$ cat src/rtl/rst_seq_pkg.sv
// Shared types and constants for the staged reset sequencer.
package rst_seq_pkg;

  typedef enum logic [2:0] {
    ST_ASSERT,
    ST_WAIT_BUS,
    ST_WAIT_PERIPH,
    ST_WAIT_CORE,
    ST_RUN,
    ST_SW_RST,
    ST_DBG_HOLD,
    ST_DBG_REL
  } rst_state_e;

  localparam logic [1:0] RST_CAUSE_POR  = 2'd0;
  localparam logic [1:0] RST_CAUSE_LOCK = 2'd1;
  localparam logic [1:0] RST_CAUSE_SW   = 2'd2;
  localparam logic [1:0] RST_CAUSE_DBG  = 2'd3;

  // Largest of the four delays; the counter must be able to hold it.
  function automatic int unsigned max_dly(input int unsigned a, input int unsigned b,
                                          input int unsigned c, input int unsigned d);
    int unsigned m;
    m = a;
    if (b > m) m = b;
    if (c > m) m = c;
    if (d > m) m = d;
    return m;
  endfunction

endpackage

$ cat src/rtl/rst_sync_bit.sv
// Multi-flop synchroniser for a single asynchronous level, cleared by reset.
module rst_sync_bit #(
  parameter int unsigned STAGES = 2
) (
  input  logic clk,
  input  logic rst,
  input  logic d,
  output logic q
);

  (* ASYNC_REG = "TRUE" *) logic [STAGES-1:0] sync_q;
  logic [STAGES-1:0] sync_d;

  // Shift the raw input one stage deeper each cycle.
  always_comb begin
    sync_d    = sync_q << 1;
    sync_d[0] = d;
  end

  // Synchroniser chain register.
  always_ff @(posedge clk or posedge rst) begin
    if (rst) sync_q <= '0;
    else     sync_q <= sync_d;
  end

  assign q = sync_q[STAGES-1];

endmodule

$ cat src/rtl/rst_sequencer.sv
// Staged reset sequencer: bus, then peripherals/porst, then core release,
// with software system reset, debug core-only reset and reset-cause capture.
module rst_sequencer
  import rst_seq_pkg::*;
#(
  parameter int unsigned SYNC_STAGES = 2,
  parameter int unsigned BUS_DLY     = 16,
  parameter int unsigned PERIPH_DLY  = 16,
  parameter int unsigned CORE_DLY    = 32,
  parameter int unsigned SWRST_LEN   = 8,
  parameter int unsigned CNT_W       = 8
) (
  input  logic       clk,
  input  logic       reset,
  input  logic       locked_in,
  input  logic       sw_rst_req,
  input  logic       dbg_core_rst_req,
  output logic       bus_rst_l,
  output logic       periph_rst_l,
  output logic       core_porst_l,
  output logic       core_rst_l,
  output logic       rst_done,
  output logic [1:0] rst_cause
);

  if (SYNC_STAGES == 0 || BUS_DLY == 0 || PERIPH_DLY == 0 || CORE_DLY == 0 || SWRST_LEN == 0) begin : g_bad_dly
    $error("rst_sequencer: SYNC_STAGES and all delays must be non-zero");
  end
  if ((max_dly(BUS_DLY, PERIPH_DLY, CORE_DLY, SWRST_LEN) >> CNT_W) != 0) begin : g_bad_cnt_w
    $error("rst_sequencer: CNT_W too narrow for the configured delays");
  end

  localparam logic [CNT_W-1:0] BUS_LAST    = CNT_W'(BUS_DLY - 1);
  localparam logic [CNT_W-1:0] PERIPH_LAST = CNT_W'(PERIPH_DLY - 1);
  localparam logic [CNT_W-1:0] CORE_LAST   = CNT_W'(CORE_DLY - 1);
  localparam logic [CNT_W-1:0] SWRST_LAST  = CNT_W'(SWRST_LEN - 1);

  logic             locked_s;
  rst_state_e       state_q, state_d;
  logic [CNT_W-1:0] cnt_q, cnt_d, cnt_inc;
  logic [1:0]       cause_q, cause_d;
  logic             bus_q, bus_d, periph_q, periph_d, porst_q, porst_d;
  logic             core_q, core_d, done_q, done_d;

  rst_sync_bit #(.STAGES(SYNC_STAGES)) u_lock_sync (
    .clk (clk),
    .rst (reset),
    .d   (locked_in),
    .q   (locked_s)
  );

  // Next-state, counter and registered-output logic; lock loss outranks everything.
  always_comb begin
    state_d  = state_q;
    cnt_d    = cnt_q;
    cause_d  = cause_q;
    bus_d    = bus_q;
    periph_d = periph_q;
    porst_d  = porst_q;
    core_d   = core_q;
    done_d   = done_q;
    cnt_inc  = (cnt_q == '1) ? cnt_q : cnt_q + 1'b1;

    if (state_q != ST_ASSERT && !locked_s) begin
      {bus_d, periph_d, porst_d, core_d, done_d} = '0;
      cause_d = RST_CAUSE_LOCK;
      cnt_d   = '0;
      state_d = ST_ASSERT;
    end else begin
      unique case (state_q)
        ST_ASSERT: begin
          {bus_d, periph_d, porst_d, core_d, done_d} = '0;
          if (locked_s) begin
            cnt_d   = '0;
            state_d = ST_WAIT_BUS;
          end
        end
        ST_WAIT_BUS: begin
          if (cnt_q == BUS_LAST) begin
            bus_d   = 1'b1;
            cnt_d   = '0;
            state_d = ST_WAIT_PERIPH;
          end else cnt_d = cnt_inc;
        end
        ST_WAIT_PERIPH: begin
          if (cnt_q == PERIPH_LAST) begin
            periph_d = 1'b1;
            porst_d  = 1'b1;
            cnt_d    = '0;
            state_d  = ST_WAIT_CORE;
          end else cnt_d = cnt_inc;
        end
        ST_WAIT_CORE, ST_DBG_REL: begin
          // Core release is shared; DBG_REL additionally yields to sw and debug.
          if (state_q == ST_DBG_REL && sw_rst_req) begin
            {bus_d, periph_d, porst_d, core_d, done_d} = '0;
            cause_d = RST_CAUSE_SW;
            cnt_d   = '0;
            state_d = ST_SW_RST;
          end else if (state_q == ST_DBG_REL && dbg_core_rst_req) begin
            cnt_d   = '0;
            state_d = ST_DBG_HOLD;
          end else if (cnt_q == CORE_LAST) begin
            core_d  = 1'b1;
            done_d  = 1'b1;
            cnt_d   = '0;
            state_d = ST_RUN;
          end else cnt_d = cnt_inc;
        end
        ST_RUN: begin
          if (sw_rst_req) begin
            {bus_d, periph_d, porst_d, core_d, done_d} = '0;
            cause_d = RST_CAUSE_SW;
            cnt_d   = '0;
            state_d = ST_SW_RST;
          end else if (dbg_core_rst_req) begin
            core_d  = 1'b0;
            done_d  = 1'b0;
            cause_d = RST_CAUSE_DBG;
            state_d = ST_DBG_HOLD;
          end
        end
        ST_SW_RST: begin
          if (cnt_q == SWRST_LAST) begin
            cnt_d   = '0;
            state_d = ST_ASSERT;
          end else cnt_d = cnt_inc;
        end
        ST_DBG_HOLD: begin
          if (sw_rst_req) begin
            {bus_d, periph_d, porst_d, core_d, done_d} = '0;
            cause_d = RST_CAUSE_SW;
            cnt_d   = '0;
            state_d = ST_SW_RST;
          end else if (!dbg_core_rst_req) begin
            cnt_d   = '0;
            state_d = ST_DBG_REL;
          end
        end
        default: state_d = ST_ASSERT;
      endcase
    end
  end

  // State, counter and output registers.
  always_ff @(posedge clk or posedge reset) begin
    if (reset) begin
      state_q  <= ST_ASSERT;
      cnt_q    <= '0;
      cause_q  <= RST_CAUSE_POR;
      bus_q    <= 1'b0;
      periph_q <= 1'b0;
      porst_q  <= 1'b0;
      core_q   <= 1'b0;
      done_q   <= 1'b0;
    end else begin
      state_q  <= state_d;
      cnt_q    <= cnt_d;
      cause_q  <= cause_d;
      bus_q    <= bus_d;
      periph_q <= periph_d;
      porst_q  <= porst_d;
      core_q   <= core_d;
      done_q   <= done_d;
    end
  end

  assign bus_rst_l    = bus_q;
  assign periph_rst_l = periph_q;
  assign core_porst_l = porst_q;
  assign core_rst_l   = core_q;
  assign rst_done     = done_q;
  assign rst_cause    = cause_q;

endmodule

$ cat config.mk
export PLATFORM = ihp-sg13g2
export DESIGN_NAME = rst_sequencer
export DESIGN_NICKNAME = d
export VERILOG_FILES = /design/src/rtl/rst_seq_pkg.sv /design/src/rtl/rst_sync_bit.sv /design/src/rtl/rst_sequencer.sv
export SDC_FILE = /design/constraint.sdc
export NUM_CORES = 1
export LEC_CHECK = 0
export BUFFER_PORTS_ARGS = -buffer_cell sg13g2_buf_2
export CAP_MARGIN = 5
export CORE_UTILIZATION = 55
export DETAILED_ROUTE_END_ITERATION = 7
export GPL_ROUTABILITY_DRIVEN = 0
export PLACE_DENSITY_LB_ADDON = 0.2
export SLEW_MARGIN = 5
export SYNTH_ARGS = -nofsm -noshare
export SYNTH_HDL_FRONTEND = slang
export SYNTH_SLANG_ARGS = --single-unit
$ cat constraint.sdc
create_clock -name clk -period 1.3 [get_ports clk]
set_input_delay 0.195 -clock clk [delete_from_list [all_inputs] [get_ports clk]]
set_output_delay 0.195 -clock clk [all_outputs]
set_load 0.01 [all_outputs]
$ cat ihp-sg13g2_excerpts/config.mk
# Some lines of ihp-sg13g2/config.mk
# The design's config.mk overrides what is set with ?=.
export DONT_USE_CELLS += \
sg13g2_lgcp_1 \
sg13g2_sighold \
sg13g2_slgcp_1 \
sg13g2_dfrbp_2
export IO_PLACER_V ?= Metal2
export IO_PLACER_H ?= Metal3
export MIN_ROUTING_LAYER    ?= Metal2
export MAX_ROUTING_LAYER    ?= Metal5
$ cat ihp-sg13g2_excerpts/tech.lef
# Some lines of ihp-sg13g2/lef/sg13g2_tech.lef
LAYER Metal2
  TYPE ROUTING ;
  DIRECTION VERTICAL ;
  PITCH 0.48 ;
  WIDTH 0.20 ;
END Metal2
LAYER Metal3
  TYPE ROUTING ;
  DIRECTION HORIZONTAL ;
  PITCH 0.42 ;
  WIDTH 0.20 ;
END Metal3
LAYER Metal4
  TYPE ROUTING ;
  DIRECTION VERTICAL ;
  PITCH 0.48 ;
  WIDTH 0.20 ;
END Metal4
LAYER Metal5
  TYPE ROUTING ;
  DIRECTION HORIZONTAL ;
  PITCH 0.42 ;
  WIDTH 0.20 ;
END Metal5
# Some lines of ihp-sg13g2/lef/sg13g2_stdcell.lef
SITE CoreSite
  CLASS CORE ;
  SIZE 0.48 BY 3.78 ;
END CoreSite
$ cat ihp-sg13g2_excerpts/setRC.tcl
# Some lines of ihp-sg13g2/setRC.tcl
# kohm/um and pF/um, for estimates until the routed wires are extracted.
set_layer_rc -layer Metal2 -resistance 2.53519E-03 -capacitance 1.69121E-04
set_layer_rc -layer Metal3 -resistance 1.54329E-03 -capacitance 1.82832E-04
set_layer_rc -layer Metal4 -resistance 6.31424E-04 -capacitance 1.66454E-04
set_layer_rc -layer Metal5 -resistance 6.84051E-04 -capacitance 8.57431E-05
set_wire_rc -signal -resistance 2.07259E-03 -capacitance 1.73072E-04
set_wire_rc -clock -resistance 2.48603E-03 -capacitance 1.44812E-04
$ cat ihp-sg13g2_excerpts/cells.lib
/* Parts of the Liberty data used for synthesis and timing (excerpt, values as in the source). It
   holds, for a selection of cell families, the type with the most total area after synthesis of run
   1. It also covers part of the worst setup path after synthesis of run 1. Delay tables are given
   for some arcs of that path. Where several tables fit an arc's edges, the slowest sets its delay;
   tables that set no delay on this path are left out. The other tables are samples, cut to their
   first index points. Other cells, attributes and tables are omitted. */
/* ihp-sg13g2/lib/sg13g2_stdcell_typ_1p20V_25C.lib */
library (sg13g2_stdcell_typ_1p20V_25C) {
  delay_model : table_lookup;
  capacitive_load_unit (1,pf);
  leakage_power_unit : "1pW";
  time_unit : "1ns";
  voltage_unit : "1V";
  input_threshold_pct_fall : 50;
  input_threshold_pct_rise : 50;
  nom_temperature : 25;
  nom_voltage : 1.2;
  output_threshold_pct_fall : 50;
  output_threshold_pct_rise : 50;
  slew_lower_threshold_pct_fall : 20;
  slew_lower_threshold_pct_rise : 20;
  slew_upper_threshold_pct_fall : 80;
  slew_upper_threshold_pct_rise : 80;
  operating_conditions (sg13g2_stdcell_typ_1p20V_25C) {
    process : 1;
    temperature : 25;
    voltage : 1.2;
  }
  power_lut_template (POWER_7x7ds1) {
    variable_1 : input_transition_time;
    variable_2 : total_output_net_capacitance;
  }
  lu_table_template (TIMING_DELAY_7x7ds1) {
    variable_1 : input_net_transition;
    variable_2 : total_output_net_capacitance;
  }
  power_lut_template (passive_POWER_7x1ds1) {
    variable_1 : input_transition_time;
  }
  cell (sg13g2_a21oi_1) {
    area : 9.072;
    cell_leakage_power : 114.477;
    pin (Y) {
      direction : "output";
      function : "!((A1*A2)+B1)";
      max_capacitance : 0.3;
    }
    pin (A1) {
      direction : "input";
      capacitance : 0.00301392;
    }
    pin (A2) {
      direction : "input";
      capacitance : 0.00304949;
    }
    pin (B1) {
      direction : "input";
      capacitance : 0.00287829;
    }
  }
  cell (sg13g2_a22oi_1) {
    area : 10.8486;
    pin (Y) {
      direction : "output";
      function : "!((A1*A2)+(B1*B2))";
      max_capacitance : 0.3;
      timing () {
        related_pin : "B1";
        timing_sense : negative_unate;
        timing_type : combinational;
        when : "(A1 * !A2)";
        cell_rise (TIMING_DELAY_7x7ds1) {
          index_1 ("0.0186, 0.0966, 0.174, 0.3294, 0.6408, 1.263, 2.5074");
          index_2 ("0.001, 0.0234, 0.039, 0.0648, 0.108, 0.18, 0.3");
          values ( \
            "0.0570122, 0.189285, 0.279486, 0.428416, 0.677611, 1.09264, 1.78424", \
            "0.0875936, 0.225227, 0.315707, 0.46484, 0.714441, 1.12967, 1.82213", \
            "0.108453, 0.259634, 0.350844, 0.499918, 0.749359, 1.16515, 1.85599", \
            "0.1374, 0.321113, 0.41991, 0.572738, 0.822456, 1.23777, 1.92887", \
            "0.176961, 0.416226, 0.535882, 0.70812, 0.969771, 1.38781, 2.07851", \
            "0.227735, 0.547114, 0.701041, 0.916426, 1.22169, 1.67299, 2.37297", \
            "0.292571, 0.718108, 0.926576, 1.20906, 1.60081, 2.14383, 2.92616" \
          );
        }
      }
    }
    pin (A1) {
      direction : "input";
      capacitance : 0.00310361;
    }
    pin (A2) {
      direction : "input";
      capacitance : 0.00309569;
    }
    pin (B1) {
      direction : "input";
      capacitance : 0.00303787;
    }
    pin (B2) {
      direction : "input";
      capacitance : 0.00301539;
    }
  }
  cell (sg13g2_and2_1) {
    area : 9.072;
    cell_leakage_power : 137.61;
    pin (X) {
      direction : "output";
      function : "(A*B)";
      max_capacitance : 0.3;
    }
    pin (A) {
      direction : "input";
      capacitance : 0.00254256;
    }
    pin (B) {
      direction : "input";
      capacitance : 0.00253612;
    }
  }
  cell (sg13g2_dfrbpq_1) {
    area : 48.9888;
    cell_leakage_power : 510.516;
    pin (Q) {
      direction : "output";
      function : "IQ";
      max_capacitance : 0.3;
    }
    pin (CLK) {
      direction : "input";
      capacitance : 0.00276968;
      internal_power () {
        rise_power (passive_POWER_7x1ds1) {
          index_1 ("0.0186, 0.0966, 0.174");
          values ( \
            "0.0110468, 0.0106605, 0.0106869" \
          );
        }
      }
    }
    pin (D) {
      direction : "input";
      capacitance : 0.00141962;
    }
    pin (RESET_B) {
      direction : "input";
      capacitance : 0.00508666;
    }
    ff (IQ,IQN) {
      clear : "RESET_B'";
      clocked_on : "CLK";
      next_state : "D";
    }
  }
  cell (sg13g2_nand2_1) {
    area : 7.2576;
    cell_leakage_power : 81.2456;
    pin (Y) {
      direction : "output";
      function : "!(A*B)";
      max_capacitance : 0.3;
    }
    pin (A) {
      direction : "input";
      capacitance : 0.00288593;
    }
    pin (B) {
      direction : "input";
      capacitance : 0.00297812;
    }
  }
  cell (sg13g2_nand3_1) {
    area : 9.072;
    pin (Y) {
      direction : "output";
      function : "!(A*B*C)";
      max_capacitance : 0.3;
      timing () {
        related_pin : "B";
        timing_sense : negative_unate;
        timing_type : combinational;
        cell_fall (TIMING_DELAY_7x7ds1) {
          index_1 ("0.0186, 0.0966, 0.174, 0.3294, 0.6408, 1.263, 2.5074");
          index_2 ("0.001, 0.0234, 0.039, 0.0648, 0.108, 0.18, 0.3");
          values ( \
            "0.0533148, 0.188643, 0.281644, 0.435409, 0.692412, 1.12095, 1.83511", \
            "0.0793009, 0.223065, 0.316535, 0.470481, 0.727995, 1.15692, 1.87092", \
            "0.0964369, 0.254611, 0.349713, 0.504202, 0.761771, 1.19054, 1.9057", \
            "0.119542, 0.308527, 0.411013, 0.569884, 0.82877, 1.25777, 1.97299", \
            "0.151558, 0.395689, 0.514605, 0.689952, 0.960926, 1.39386, 2.10871", \
            "0.19783, 0.52577, 0.675432, 0.886294, 1.19177, 1.65365, 2.38264", \
            "0.268195, 0.709684, 0.911292, 1.18024, 1.55747, 2.09096, 2.88425" \
          );
        }
      }
    }
    pin (A) {
      direction : "input";
      capacitance : 0.00287977;
    }
    pin (B) {
      direction : "input";
      capacitance : 0.00300949;
    }
    pin (C) {
      direction : "input";
      capacitance : 0.00297917;
    }
  }
  cell (sg13g2_nor2b_1) {
    area : 9.072;
    pin (Y) {
      direction : "output";
      function : "!(A+!B_N)";
      max_capacitance : 0.3;
      timing () {
        related_pin : "B_N";
        timing_sense : positive_unate;
        timing_type : combinational;
        cell_rise (TIMING_DELAY_7x7ds1) {
          index_1 ("0.0186, 0.0966, 0.174, 0.3294, 0.6408, 1.263, 2.5074");
          index_2 ("0.001, 0.0234, 0.039, 0.0648, 0.108, 0.18, 0.3");
          values ( \
            "0.0718906, 0.203199, 0.292994, 0.441362, 0.689935, 1.10338, 1.79305", \
            "0.105429, 0.236985, 0.327056, 0.475574, 0.724119, 1.13847, 1.82787", \
            "0.126989, 0.258726, 0.348764, 0.49739, 0.746092, 1.15988, 1.85035", \
            "0.15766, 0.290193, 0.380441, 0.529099, 0.777586, 1.19165, 1.88131", \
            "0.199678, 0.335331, 0.425212, 0.574097, 0.822785, 1.23694, 1.92687", \
            "0.257633, 0.399417, 0.489182, 0.638048, 0.887326, 1.3009, 1.99071", \
            "0.33249, 0.488753, 0.578974, 0.728364, 0.977157, 1.39116, 2.08124" \
          );
        }
      }
    }
    pin (A) {
      direction : "input";
      capacitance : 0.00292348;
    }
    pin (B_N) {
      direction : "input";
      capacitance : 0.00226593;
    }
  }
  cell (sg13g2_o21ai_1) {
    area : 9.072;
    cell_leakage_power : 126.64;
    pin (Y) {
      direction : "output";
      function : "!((A1+A2)*B1)";
      max_capacitance : 0.3;
      internal_power () {
        related_pin : "B1";
        rise_power (POWER_7x7ds1) {
          index_1 ("0.0186, 0.0966, 0.174");
          index_2 ("0.001, 0.0234, 0.039");
          values ( \
            "0.00172614, 0.00224959, 0.00224182", \
            "0.00156982, 0.00200902, 0.00204874", \
            "0.00172095, 0.00186158, 0.00200056" \
          );
        }
      }
    }
    pin (A1) {
      direction : "input";
      capacitance : 0.00337155;
    }
    pin (A2) {
      direction : "input";
      capacitance : 0.0033406;
    }
    pin (B1) {
      direction : "input";
      capacitance : 0.00320963;
    }
  }
}
---- Yosys cells after proc, flatten, opt, wreduce, memory -nomap -nowiden ----
Index checks and enable logic that the tools add are counted.
word-level totals
  bits in registers ....................... 18
  input bits .............................. 5
  output and inout port bits .............. 7
  word-level logic and storage cells ...... 96
operators by class
  $add $sub $neg .......................... 1
  equality and inequality tests ........... 24
  muxes and demuxes ....................... 45
  reduce and logical (&&, ||, !) cells .... 19
operators with widths
  cell                                           count
  two-way mux 8 bit                              11
  case mux 8 bit (6 select lines)                1
  two-way mux 3 bit                              12
  case mux 3 bit (7 select lines)                1
  != test 3 bit, second input constant           6
  != test 4 bit, second input constant           4
  nonzero test 5 bit                             3
  == test 3 bit, second input constant           4
  case mux 1 bit (4 select lines)                3
  AND reduction 4 bit                            3
  two-way mux 1 bit                              11
  two-way mux 2 bit                              5
  adder 8 x 1 -> 8 bit, second input constant    1
  == test 8 x 3 -> 1 bit, second input constant  1
  == test 8 x 4 -> 1 bit, second input constant  1
  == test 8 x 5 -> 1 bit, second input constant  1
  == test 8 bit, second input constant           1
  AND reduction 7 bit                            1
  == test 3 x 2 -> 1 bit, second input constant  2
  case mux 2 bit (3 select lines)                1
  OR reduction 2 bit                             3
  != test 5 bit, second input constant           1
  AND reduction 5 bit                            1
  nonzero test 4 bit                             1
  other kinds (8)                                10

---- Longest topological paths before layout ----
Gate-level depths: netlist of run 1.
  depth in word-level cells ............... 7
  gate-level depth with buffers ........... 7
  depth with buffers taken out ............ 5

---- Hierarchy ----
A second synthesis of run 1 with hierarchy kept.
second synthesis, totals
  cell total of the unflattened synthesis .. 158
  area, all modules ....................... 2242.5 um2
by module, submodules not included
  module         instances  cells each  area an instance (um2)  seq. area each (um2)
  rst_sequencer  1          155         2137.2                  783.8
  rst_sync_bit   1          3           105.2                   98.0

---- Worst setup path after synthesis of run 1 ----
No wires, ideal clock.
  path type ............................... register to register
  start point ............................. reg cnt_q[0]
  end point ............................... reg state_q[0]
  library setup time ...................... 0.125 ns
  arrival time ............................ 0.948 ns
  data required time ...................... 1.175 ns
  slack ................................... 0.228 ns
  stages on the path, launching flop included .. 7
  path buffers ............................ 1
  period minus slack after synthesis ...... 1.072 ns
  path through ............................ dfrbpq_1 > and4_1 > buf_8 > nand3_1 > a22oi_1 > nor2b_1 > a21oi_1
on the way
  cells in the longest elaborated chain, start to end .. 3
  elaborated cells on any way between the ends .. 8
  classes of those cells .................. eq/ne: 7; reduce/logical: 1
RTL lines
  element                                                          line                  source
  start: declaration                                               rst_sequencer.sv:40   logic [CNT_W-1:0] cnt_q, cnt_d, cnt_inc;
  start signal: assignment                                         rst_sequencer.sv:158  cnt_q <= cnt_d;
  == test 8 x 5 -> 1 bit, or another cell as far along             rst_sequencer.sv:103  end else if (cnt_q == CORE_LAST) begin
  != test 5 bit (no line) / != test 3 bit (equally long branches)  -
  AND reduction 7 bit (no line) (*)                                -
  end signal: assignment                                           rst_sequencer.sv:157  state_q <= state_d;
  end: declaration                                                 rst_sequencer.sv:39   rst_state_e state_q, state_d;
Mark *: on every way between the ends. The rest lies on a longest branch, timed or not.
A chain may end at the register's enable or synchronous reset.

---- Final worst setup path of run 1 ----
  start point ............................. reg cnt_q[0]
  end point ............................... reg state_q[1]
Same word-level chain as after synthesis.

---- The excerpt's cells in the synthesized netlist of run 1 ----
instances and area
  cell              count  area of all instances (um2)
  dfrbpq_1          18     881.8
  o21ai_1           24     217.7
  a21oi_1           20     181.4
  and2_1            10     90.7
  nand2_1           11     79.8
  nand3_1           7      63.5
  nor2b_1           6      54.4
  a22oi_1           4      43.4
  other types (18)  59     578.8
  all cells         159    2191.6

---- Worst setup path after synthesis of run 1, arc by arc ----
No wires, ideal clock.
start of the path
  path type ............................... register to register
  launch clock arrival .................... 0.0000 ns
arc by arc
  cell      timing arc  edges         input slew (ns)  output load (pF)  arc delay (ns)
  dfrbpq_1  CLK to Q    rise to rise  0.0000           0.0173            0.1948
  and4_1    D to X      rise to rise  0.0798           0.0087            0.1902
  buf_8     A to X      rise to rise  0.0609           0.0299            0.0878
  nand3_1   B to Y      rise to fall  0.0302           0.0116            0.1219
  a22oi_1   B1 to Y     fall to rise  0.1256           0.0088            0.1448
  nor2b_1   B_N to Y    rise to rise  0.1249           0.0065            0.1457
  a21oi_1   A1 to Y     rise to fall  0.0746           0.0014            0.0624
at the end point
  arrival time ............................ 0.9476 ns
  data required time ...................... 1.1751 ns
  slack ................................... 0.2275 ns

==> impl_metrics.yaml, run 1 <==
setup_path:
  critPathMaxStageDelay_ns: 0.26
  cp_common_cell: "nand2_1"
  cp.arrival_ns: 1.26
  cp_slowest_cell: "and4_2"
  worst_setup_path_end_kind: "flip-flop"
  r2r_end: "state_q[1]"
  cp.buffers_inverters: 1
  crit_required_ns: 1.38
  r2r-start: "cnt_q[0]"
  ff2ff_path_depth: 6
  crit_type: "reg2reg"
  cp_max_fo: 8
  rrSetupSlack_ns: 0.12
  crit_chain: "and4_2 > buf_1 > nand2_1 > a22oi_1 > nand2_1 > mux2_1"
  start_kind: "flip-flop"
  crit_family: "simple AND/OR/NAND/NOR gates"
sta:
  fin_crit_sh_pct: 90.5
  worst_pin_slew_ns: 0.266
  fmax_ghz: 0.850
  tns_ns: 0
  maxSlewHeadroom_pct: 89.4
  fin_skew_ns: 0.00919
  layout_min_cycle_time_ns: 1.18
  drv_fanout: 0
  hold_viol: 0
  finalSetupViolCount: 0
  grt_setup_unrepaired: "false"
  final_max_slew_viol_count: 0
finish:
  final_nets: 189
  drive_above_1_share_pct: 14.1
  fillers: 215
  syn_to_final_growth_pct: 10.6
  fin_cells: 184
  antenna_cells: 0
outcome:
  status: "finished, final reports clean"
placement:
  placed_cells: 176
  port_buffers: 11
  dpl.hpwl_mm: 2.99
power:
  p_switching_mw: 0.627
  power.leakage_nw: 91.5
  switching_share_pct: 32.1
  pwr-share-comb_pct: 40.4
  p_seq_share_pct: 49.4
  p_per_area_nw_per_um2: 805
  peakVddDrop_v: 0.00524
  intPower_mw: 1.33
  p_clk_share_pct: 10.2
floorplan:
  rows: 16
  nWellTaps: 0
  start_util_pct: 58.1
  dieArea_um2: 9630
  die-width_um: 98.1
  ios: 12
  die_h_um: 98.1
  coreArea_um2: 3770
global_route:
  grt_overflow: 0
  grt_pass1_wl_mm: 6.62
  grtUsageTotal_pct: 6.33
  grt_pass1_vias: 1167
  grt_max_degree: 9
  antenna_found_initial: 0
cts:
  clk_path_buf_depth: 2
  cts.clk_slew.worst_paths_ns: 0.06
  htreeDepth: 2
  cts_sinks: 18
  ctsRootBufferMaster: "buf_2"
  cts_tree: "done"
  insertion_delay_ns: 0.19
  cts-buffers-inserted: 5
detailed_routing:
  antenna_left: 0
  vias: 1179
  wl_mm: 3.96
  drc: 0
  drt_pass1_iterations: 4
  dr.first_iter.drc_count: 87
  viasPerCell: 6.41
  wire_per_inst_um: 21.5
hold_path:
  hold_path_depth: 1
  whs_endpoint: "u_lock_sync.sync_q[0]"
  hp-class: "in2reg"
  hold_path.startpoint: "locked_in"
yosys:
  synth_seq_area_share_pct: 40.2
  netlist_instances: 159
  ys_warn_count: 1
  synth.ff_latch_count: 18
  synthesis.area_um2: 2190
  synth-main-ff-cell: "dfrbpq_1"
  synth_cell_types: 26
  syn_nets: 164
  synth.avg_cell_area_um2: 13.8
flow_run:
  drv_cap: 0
==> cell usage after synthesis, drive strengths merged, types with 2 or more instances <==
| cell type | count | area share (%) |
|---|---|---|
| a21o | 6 | 3.5 |
| a21oi | 20 | 8.3 |
| a22oi | 4 | 2.0 |
| and2 | 10 | 4.1 |
| buf | 11 | 4.7 |
| dfrbpq | 18 | 40 |
| inv | 9 | 2.2 |
| mux2 | 2 | 1.7 |
| nand2 | 11 | 3.6 |
| nand2b | 6 | 2.5 |
| nand3 | 7 | 2.9 |
| nand3b | 2 | 1.2 |
| nand4 | 2 | 0.99 |
| nor2 | 7 | 2.3 |
| nor2b | 6 | 2.5 |
| nor3 | 2 | 0.83 |
| o21ai | 24 | 9.9 |
| or2 | 4 | 1.7 |
| or3 | 2 | 1.2 |
| xor2 | 2 | 1.3 |
==> logic make-up (layout without fill, tap and decap cells) <==
family | count (synthesis) | count (layout) | share of synthesized area (%)
and+or+nand+nor | 62 | 62 | 25.5
muxes | 2 | 2 | 1.66
xor gates and xnor gates | 2 | 2 | 1.32
DFF | 18 | 18 | 40.2
AOI/OAI and AO/OA | 55 | 55 | 24.3
buffers and inverters | 20 | 45 | 6.95
==> layer usage <==
metal / global-route usage (%) / vias to the layer above / wire length, µm
Metal4: 0 / 0 / 218
Metal3: 9.44 / 43 / 1670
Metal5: 0 / - / 0
Metal1: - / 613 / -
Metal2: 16.8 / 523 / 2070
==> worst register-to-register path, stage by stage (launching register included) <==
cell	delay, ns
dfrbpq_1	0.23
and4_2	0.26
buf_1	0.12
nand2_1	0.08
a22oi_1	0.16
nand2_1	0.09
mux2_1	0.14
==> per-stage QoR <==
step	instance area [µm²]	utilization, %	total power, mW	worst slack (ns)	hold slack [ns]
4_1_cts	2380	63.2	1.92	0.0738	0.0865
3_3_place_gp	2330	61.7	1.70	0.119	0.188
2_1_floorplan	2190	-	1.52	0.228	0.184
3_5_place_dp	2330	61.7	1.72	0.0975	0.189
5_1_grt	2420	64.2	2.09	0.0387	0.0682
6_report	2420	64.2	1.95	0.123	0.0934
==> cell usage in the layout, fill, tap and decap left out, drive strengths merged <==
master	count
and2	10
inv	11
a22oi	4
nor2	7
dfrbpq	18
a221oi	1
nand2b	6
or2	4
nor3	2
a21oi	20
nand4	2
and4	1
nand3b	2
a21o	6
nor4	1
or3	2
xor2	2
nand2	11
and3	1
nor2b	6
buf	34
o21ai	24
nand3	7
mux2	2
==> cell type report <==
type	count	area [µm²]	share of cell area (%)
clock buffers	5	45.4	1.87
clock inverters	2	10.9	0.449
inverters	9	49.0	2.02
multi-input cells	121	1190	49.0
flip-flops and latches	18	884	36.5
repair buffers	29	247	10.2
==> how the worst max path moves through the flow <==
stage | cells after the start | slack [ns] | startpoint | end
finish | 6 | 0.12 | cnt_q[0] | state_q[1]
floorplan | 6 | 0.23 | cnt_q[0] | state_q[0]
global placement | 6 | 0.12 | state_q[1] | cnt_q[1]
detailed placement | 5 | 0.1 | cnt_q[4] | state_q[0]
global route | 6 | 0.04 | u_lock_sync.sync_q[1] | cnt_q[2]
CTS | 6 | 0.07 | state_q[1] | cnt_q[1]
==> sequential cells by signal, summed over array words and instances (netlist names) <==
signal,count
rst_done,1
state_q,3
rst_cause,2
u_lock_sync.sync_q,2
cnt_q,8
bus_rst_l,1
core_porst_l,1
==> timing repair <==
item | CTS | global route
endpoints found under the setup margin | 0 | 8
setup buffers | 0 | 1
gates resized for setup | 0 | 7
hold buffers | 0 | 0
==> power groups by stage <==
stage          registers (mW)  clock network (mW)  logic, mW
3_3_place_gp            0.970                   0      0.728
4_1_cts                 0.961               0.206      0.754
3_5_place_dp            0.973                   0      0.743
2_1_floorplan           0.936                   0      0.583
5_1_grt                 0.976               0.231      0.883
6_report                0.964               0.200      0.789
Power figures use the tool's default switching activity.
==> run 2, diff against run 1 <==
MAX_ROUTING_LAYER = Metal4   (was unset)
==> run 2 against run 1 <==
Effect of this change: global-route usage increased by 2.5 points; die area unchanged; final cell count unchanged; via count increased by 0.51%; non-clock buffer count unchanged; hold slack got worse by 0.00051 ns; fmax decreased by 0.37%; highest routed layer unchanged.
==> impl_metrics.yaml, run 2 (synthesized netlist as in run 1, its figures left out) <==
cts:
  clk_path_buf_depth: 2
  cts.clk_slew.worst_paths_ns: 0.06
  cts_sinks: 18
  htreeDepth: 2
  cts-buffers-inserted: 5
  cts_tree: "done"
  ctsRootBufferMaster: "buf_2"
  insertion_delay_ns: 0.19
global_route:
  grt_pass1_wl_mm: 6.67
  antenna_found_initial: 0
  grtUsageTotal_pct: 8.87
  grt_overflow: 0
  grt_pass1_vias: 1176
  grt_max_degree: 9
finish:
  multi_input_area_um2: 1190
  fillers: 215
  antenna_cells: 0
  drive_above_1_share_pct: 14.1
  final_cell_mix: "o21ai_1 (24), a21oi_1 (18), dfrbpq_1 (17), buf_2 (17), buf_1 (15)"
  final_common_cell: "o21ai_1"
  ff_latch_area_um2: 884
  final_nets: 189
  top_register: "cnt_q"
  largest_reg_flops: 8
  syn_to_final_growth_pct: 10.6
  reg_top3: "cnt_q x8, state_q x3"
detailed_routing:
  wire_per_inst_um: 21.8
  wl_metal4_um: 267
  drc: 0
  antenna_left: 0
  drt_pass1_iterations: 4
  dr.first_iter.drc_count: 100
  viasPerCell: 6.44
  vias: 1185
  wl_metal3_mm: 1.70
  wl_mm: 4.01
  wl_metal2_mm: 2.03
power:
  intPower_mw: 1.33
  fin_total_pwr_mw: 1.96
  p_switching_mw: 0.630
  peakVddDrop_v: 0.00524
  power.leakage_nw: 91.5
  p_clk_share_pct: 10.2
  pwr-share-comb_pct: 40.5
  p_per_area_nw_per_um2: 807
  switching_share_pct: 32.2
  p_seq_share_pct: 49.3
sta:
  worst_pin_slew_ns: 0.265
  maxSlewHeadroom_pct: 89.4
  finalSetupViolCount: 0
  tns_ns: 0
  fin_skew_ns: 0.00869
  hold_viol: 0
  drv_fanout: 0
  fmax_ghz: 0.846
  layout_min_cycle_time_ns: 1.18
  postLayoutSetupSlackWorst_ns: 0.119
  fin_crit_sh_pct: 90.9
  final_max_slew_viol_count: 0
  grt_setup_unrepaired: "false"
hold_path:
  hp-class: "in2reg"
  hold_path.startpoint: "locked_in"
  whs_endpoint: "u_lock_sync.sync_q[0]"
  hold_path_depth: 1
floorplan:
  start_util_pct: 58.1
  die-width_um: 98.1
  ios: 12
  rows: 16
  dieArea_um2: 9630
  nWellTaps: 0
  die_h_um: 98.1
  coreArea_um2: 3770
outcome:
  status: "finished, final reports clean"
setup_path:
  cp.arrival_ns: 1.26
  crit_required_ns: 1.38
  start_kind: "flip-flop"
  crit_type: "reg2reg"
  r2r_end: "state_q[1]"
  ff2ff_path_depth: 6
  rrSetupSlack_ns: 0.12
  cp_max_fo: 8
  worst_setup_path_end_kind: "flip-flop"
  r2r-start: "cnt_q[0]"
placement:
  pre_cts_ws_ns: 0.0975
  dpl.hpwl_mm: 2.99
  port_buffers: 11
flow_run:
  drv_cap: 0
## run 2: cell type report
| cell class | count | area share, % |
|---|---|---|
| Multi-Input combinational cell | 121 | 49.0 |
| Clock buffer | 5 | 1.87 |
| Sequential cell | 18 | 36.5 |
| Inverter | 9 | 2.02 |
| Clock inverter | 2 | 0.449 |
| Timing Repair Buffer | 29 | 10.2 |
## run 2: worst max-delay path, cell delays in order (launching register included)
cell and delay, ns:
dfrbpq_1 0.23, and4_2 0.26, buf_1 0.12, nand2_1 0.07, a22oi_1 0.16, nand2_1 0.09
mux2_1 0.14
## run 2: worst max-delay path by stage
stage | start | endpoint | depth (start not counted)
6_report | cnt_q[0] | state_q[1] | 6
4_1_cts | state_q[1] | cnt_q[1] | 6
3_5_place_dp | cnt_q[4] | state_q[0] | 5
5_1_grt | u_lock_sync.sync_q[1] | cnt_q[2] | 6
2_1_floorplan | cnt_q[0] | state_q[0] | 6
3_3_place_gp | state_q[1] | cnt_q[1] | 6
## run 2: layer usage
layer   track usage, %  share of wire [%]
Metal5               -                  0
Metal4               0                6.7
Metal3            9.56                 43
Metal2            16.8                 51
## run 2: timing repair
action                                  CTS  global route
hold buffers                              0             0
resized for setup                         0             7
endpoints found under the setup margin    0             8
setup buffers                             0             1
## run 2: power groups by stage
stage                     Sequential, mW  Clock [mW]  Combinational [mW]
final                              0.964       0.200               0.791
after global routing               0.977       0.231               0.883
after CTS                          0.961       0.206               0.754
after detailed placement           0.973           0               0.743
after global placement             0.970           0               0.728
after floorplan                    0.936           0               0.583
## run 2: stage by stage
stage               instances  util [%]  hold slack (ns)  area (µm²)
finish                    184      64.2           0.0928        2420
global route              184      64.2           0.0682        2420
CTS                       183      63.2           0.0865        2380
detailed placement        176      61.7            0.189        2330
global placement          176      61.7            0.188        2330
floorplan                 159         -            0.184        2190
==> run 3, diff against run 2 <==
CTS_CLUSTER_DIAMETER = 200   (was unset)
RECOVER_POWER = 50   (was unset)
==> run 3 against run 2 <==
Effect of this change: sequential share of layout area about the same; fmax is 0.15% higher; core utilization is essentially flat; first-iteration DRC count down 27%; highest routed layer unchanged; sequential cell count stayed put; hold slack got worse by 0.00056 ns; critical path depth did not move; final cell count did not move; clock skew hardly changed; largest power group unchanged; final area is essentially flat.
==> impl_metrics.yaml, run 3 (synthesized netlist as in run 1, its figures left out) <==
sta:
  drv_fanout: 0
  hold_viol: 0
  final_max_slew_viol_count: 0
  fin_crit_sh_pct: 90.7
  maxSlewHeadroom_pct: 89.4
  fmax_ghz: 0.848
  fin_hold_ws_ns: 0.0923
  layout_min_cycle_time_ns: 1.18
  tns_ns: 0
  grt_setup_unrepaired: "false"
  worst_pin_slew_ns: 0.265
  finalSetupViolCount: 0
  fin_skew_ns: 0.00859
setup_path:
  critPathMaxStageDelay_ns: 0.26
  crit_chain: "and4_2 > buf_1 > nand2_1 > a22oi_1 > nand2_1 > mux2_1"
  crit_type: "reg2reg"
  crit_required_ns: 1.38
  cp.arrival_ns: 1.26
  cp.buffers_inverters: 1
  cp_slowest_cell: "and4_2"
  start_kind: "flip-flop"
  crit_family: "simple AND/OR/NAND/NOR gates"
  cp_max_fo: 8
  worst_setup_path_end_kind: "flip-flop"
  cp_common_cell: "nand2_1"
cts:
  cts.clk_slew.worst_paths_ns: 0.06
  insertion_delay_ns: 0.19
  htreeDepth: 2
  cts_sinks: 18
  clk_path_buf_depth: 2
  cts_tree: "done"
  cts-buffers-inserted: 5
  ctsRootBufferMaster: "buf_2"
global_route:
  grt_util_metal4_pct: 0
  grtUsagemetal2_pct: 16.8
  gr-max-usage-layer: "Metal2"
  use_metal3_pct: 9.56
  antenna_found_initial: 0
  grt_pass1_wl_mm: 6.67
  grt_overflow: 0
  grt_max_degree: 9
  grt_pass1_vias: 1176
  grtUsageTotal_pct: 8.87
finish:
  final_common_cell: "o21ai_1"
  antenna_cells: 0
  syn_to_final_growth_pct: 10.5
  fillers: 216
  largest_reg_flops: 8
  final_nets: 189
  final_cell_mix: "o21ai_1 (24), a21oi_1 (18), dfrbpq_1 (17)"
  reg_top3: "cnt_q x8, state_q x3"
  fin_area_um2: 2420
  drive_above_1_share_pct: 13.6
  top_register: "cnt_q"
outcome:
  status: "finished, final reports clean"
floorplan:
  start_util_pct: 58.1
  coreArea_um2: 3770
  ios: 12
  die-width_um: 98.1
  die_h_um: 98.1
  dieArea_um2: 9630
  nWellTaps: 0
  rows: 16
detailed_routing:
  drt_pass1_iterations: 4
  wire_per_inst_um: 21.6
  vias: 1183
  dr.first_iter.drc_count: 73
  viasPerCell: 6.43
  drc: 0
  wl_mm: 3.98
  antenna_left: 0
placement:
  dpl.hpwl_mm: 2.99
  port_buffers: 11
  dpl_cell_area_um2: 2330
flow_run:
  drv_cap: 0
hold_path:
  hp-class: "in2reg"
power:
  peakVddDrop_v: 0.00524
  power.leakage_nw: 91.4
  p_per_area_nw_per_um2: 805
==> run 3: timing repair <==
item,4_1_cts,5_1_grt
endpoints found under the setup margin,0,8
hold buffers,0,0
setup buffers,0,1
resized for setup,0,7
==> run 3: through the flow <==
stage                     setup WS [ns]  utilization [%]  total power, mW  std cells
after CTS                        0.0738             63.2             1.92        183
after floorplan                   0.228                -             1.52        159
final                             0.120             64.2             1.95        184
after global placement            0.119             61.7             1.70        176
after global routing             0.0387             64.2             2.09        184
after detailed placement         0.0975             61.7             1.72        176
==> run 3: metal layers <==
metal	up-vias	wire, µm
Metal2	525	2060
Metal5	-	0
Metal1	612	-
Metal3	46	1680
Metal4	0	246
==> run 3: final timing paths <==
| check | startpoint | endpoint | slack (ns) | depth (start not counted) |
|---|---|---|---|---|
| min in group asynchronous | reset | cnt_q[5] | 0.33 | 2 |
| max in group asynchronous | reset | cnt_q[1] | 0.66 | 3 |
| setup / recovery | cnt_q[0] | state_q[1] | 0.12 | 6 |
| hold / removal | locked_in | u_lock_sync.sync_q[0] | 0.09 | 1 |
| setup reg to reg | cnt_q[0] | state_q[1] | 0.12 | 6 |
| hold reg to reg | u_lock_sync.sync_q[0] | u_lock_sync.sync_q[1] | 0.20 | 0 |
==> run 3: layout make-up <==
type / instances / area [µm²] / area share [%]
multi-input combinational: 121 / 1190 / 49.1
sequential: 18 / 884 / 36.5
timing repair buffer: 29 / 245 / 10.1
inverter: 9 / 49.0 / 2.02
clock buffer: 5 / 45.4 / 1.87
clock inverter: 2 / 10.9 / 0.449
==> run 3: report_power, final <==
group          switching (mW)  total (mW)  internal (mW)
clock network           0.119       0.200         0.0810
logic                   0.433       0.786          0.353
registers              0.0760       0.964          0.888
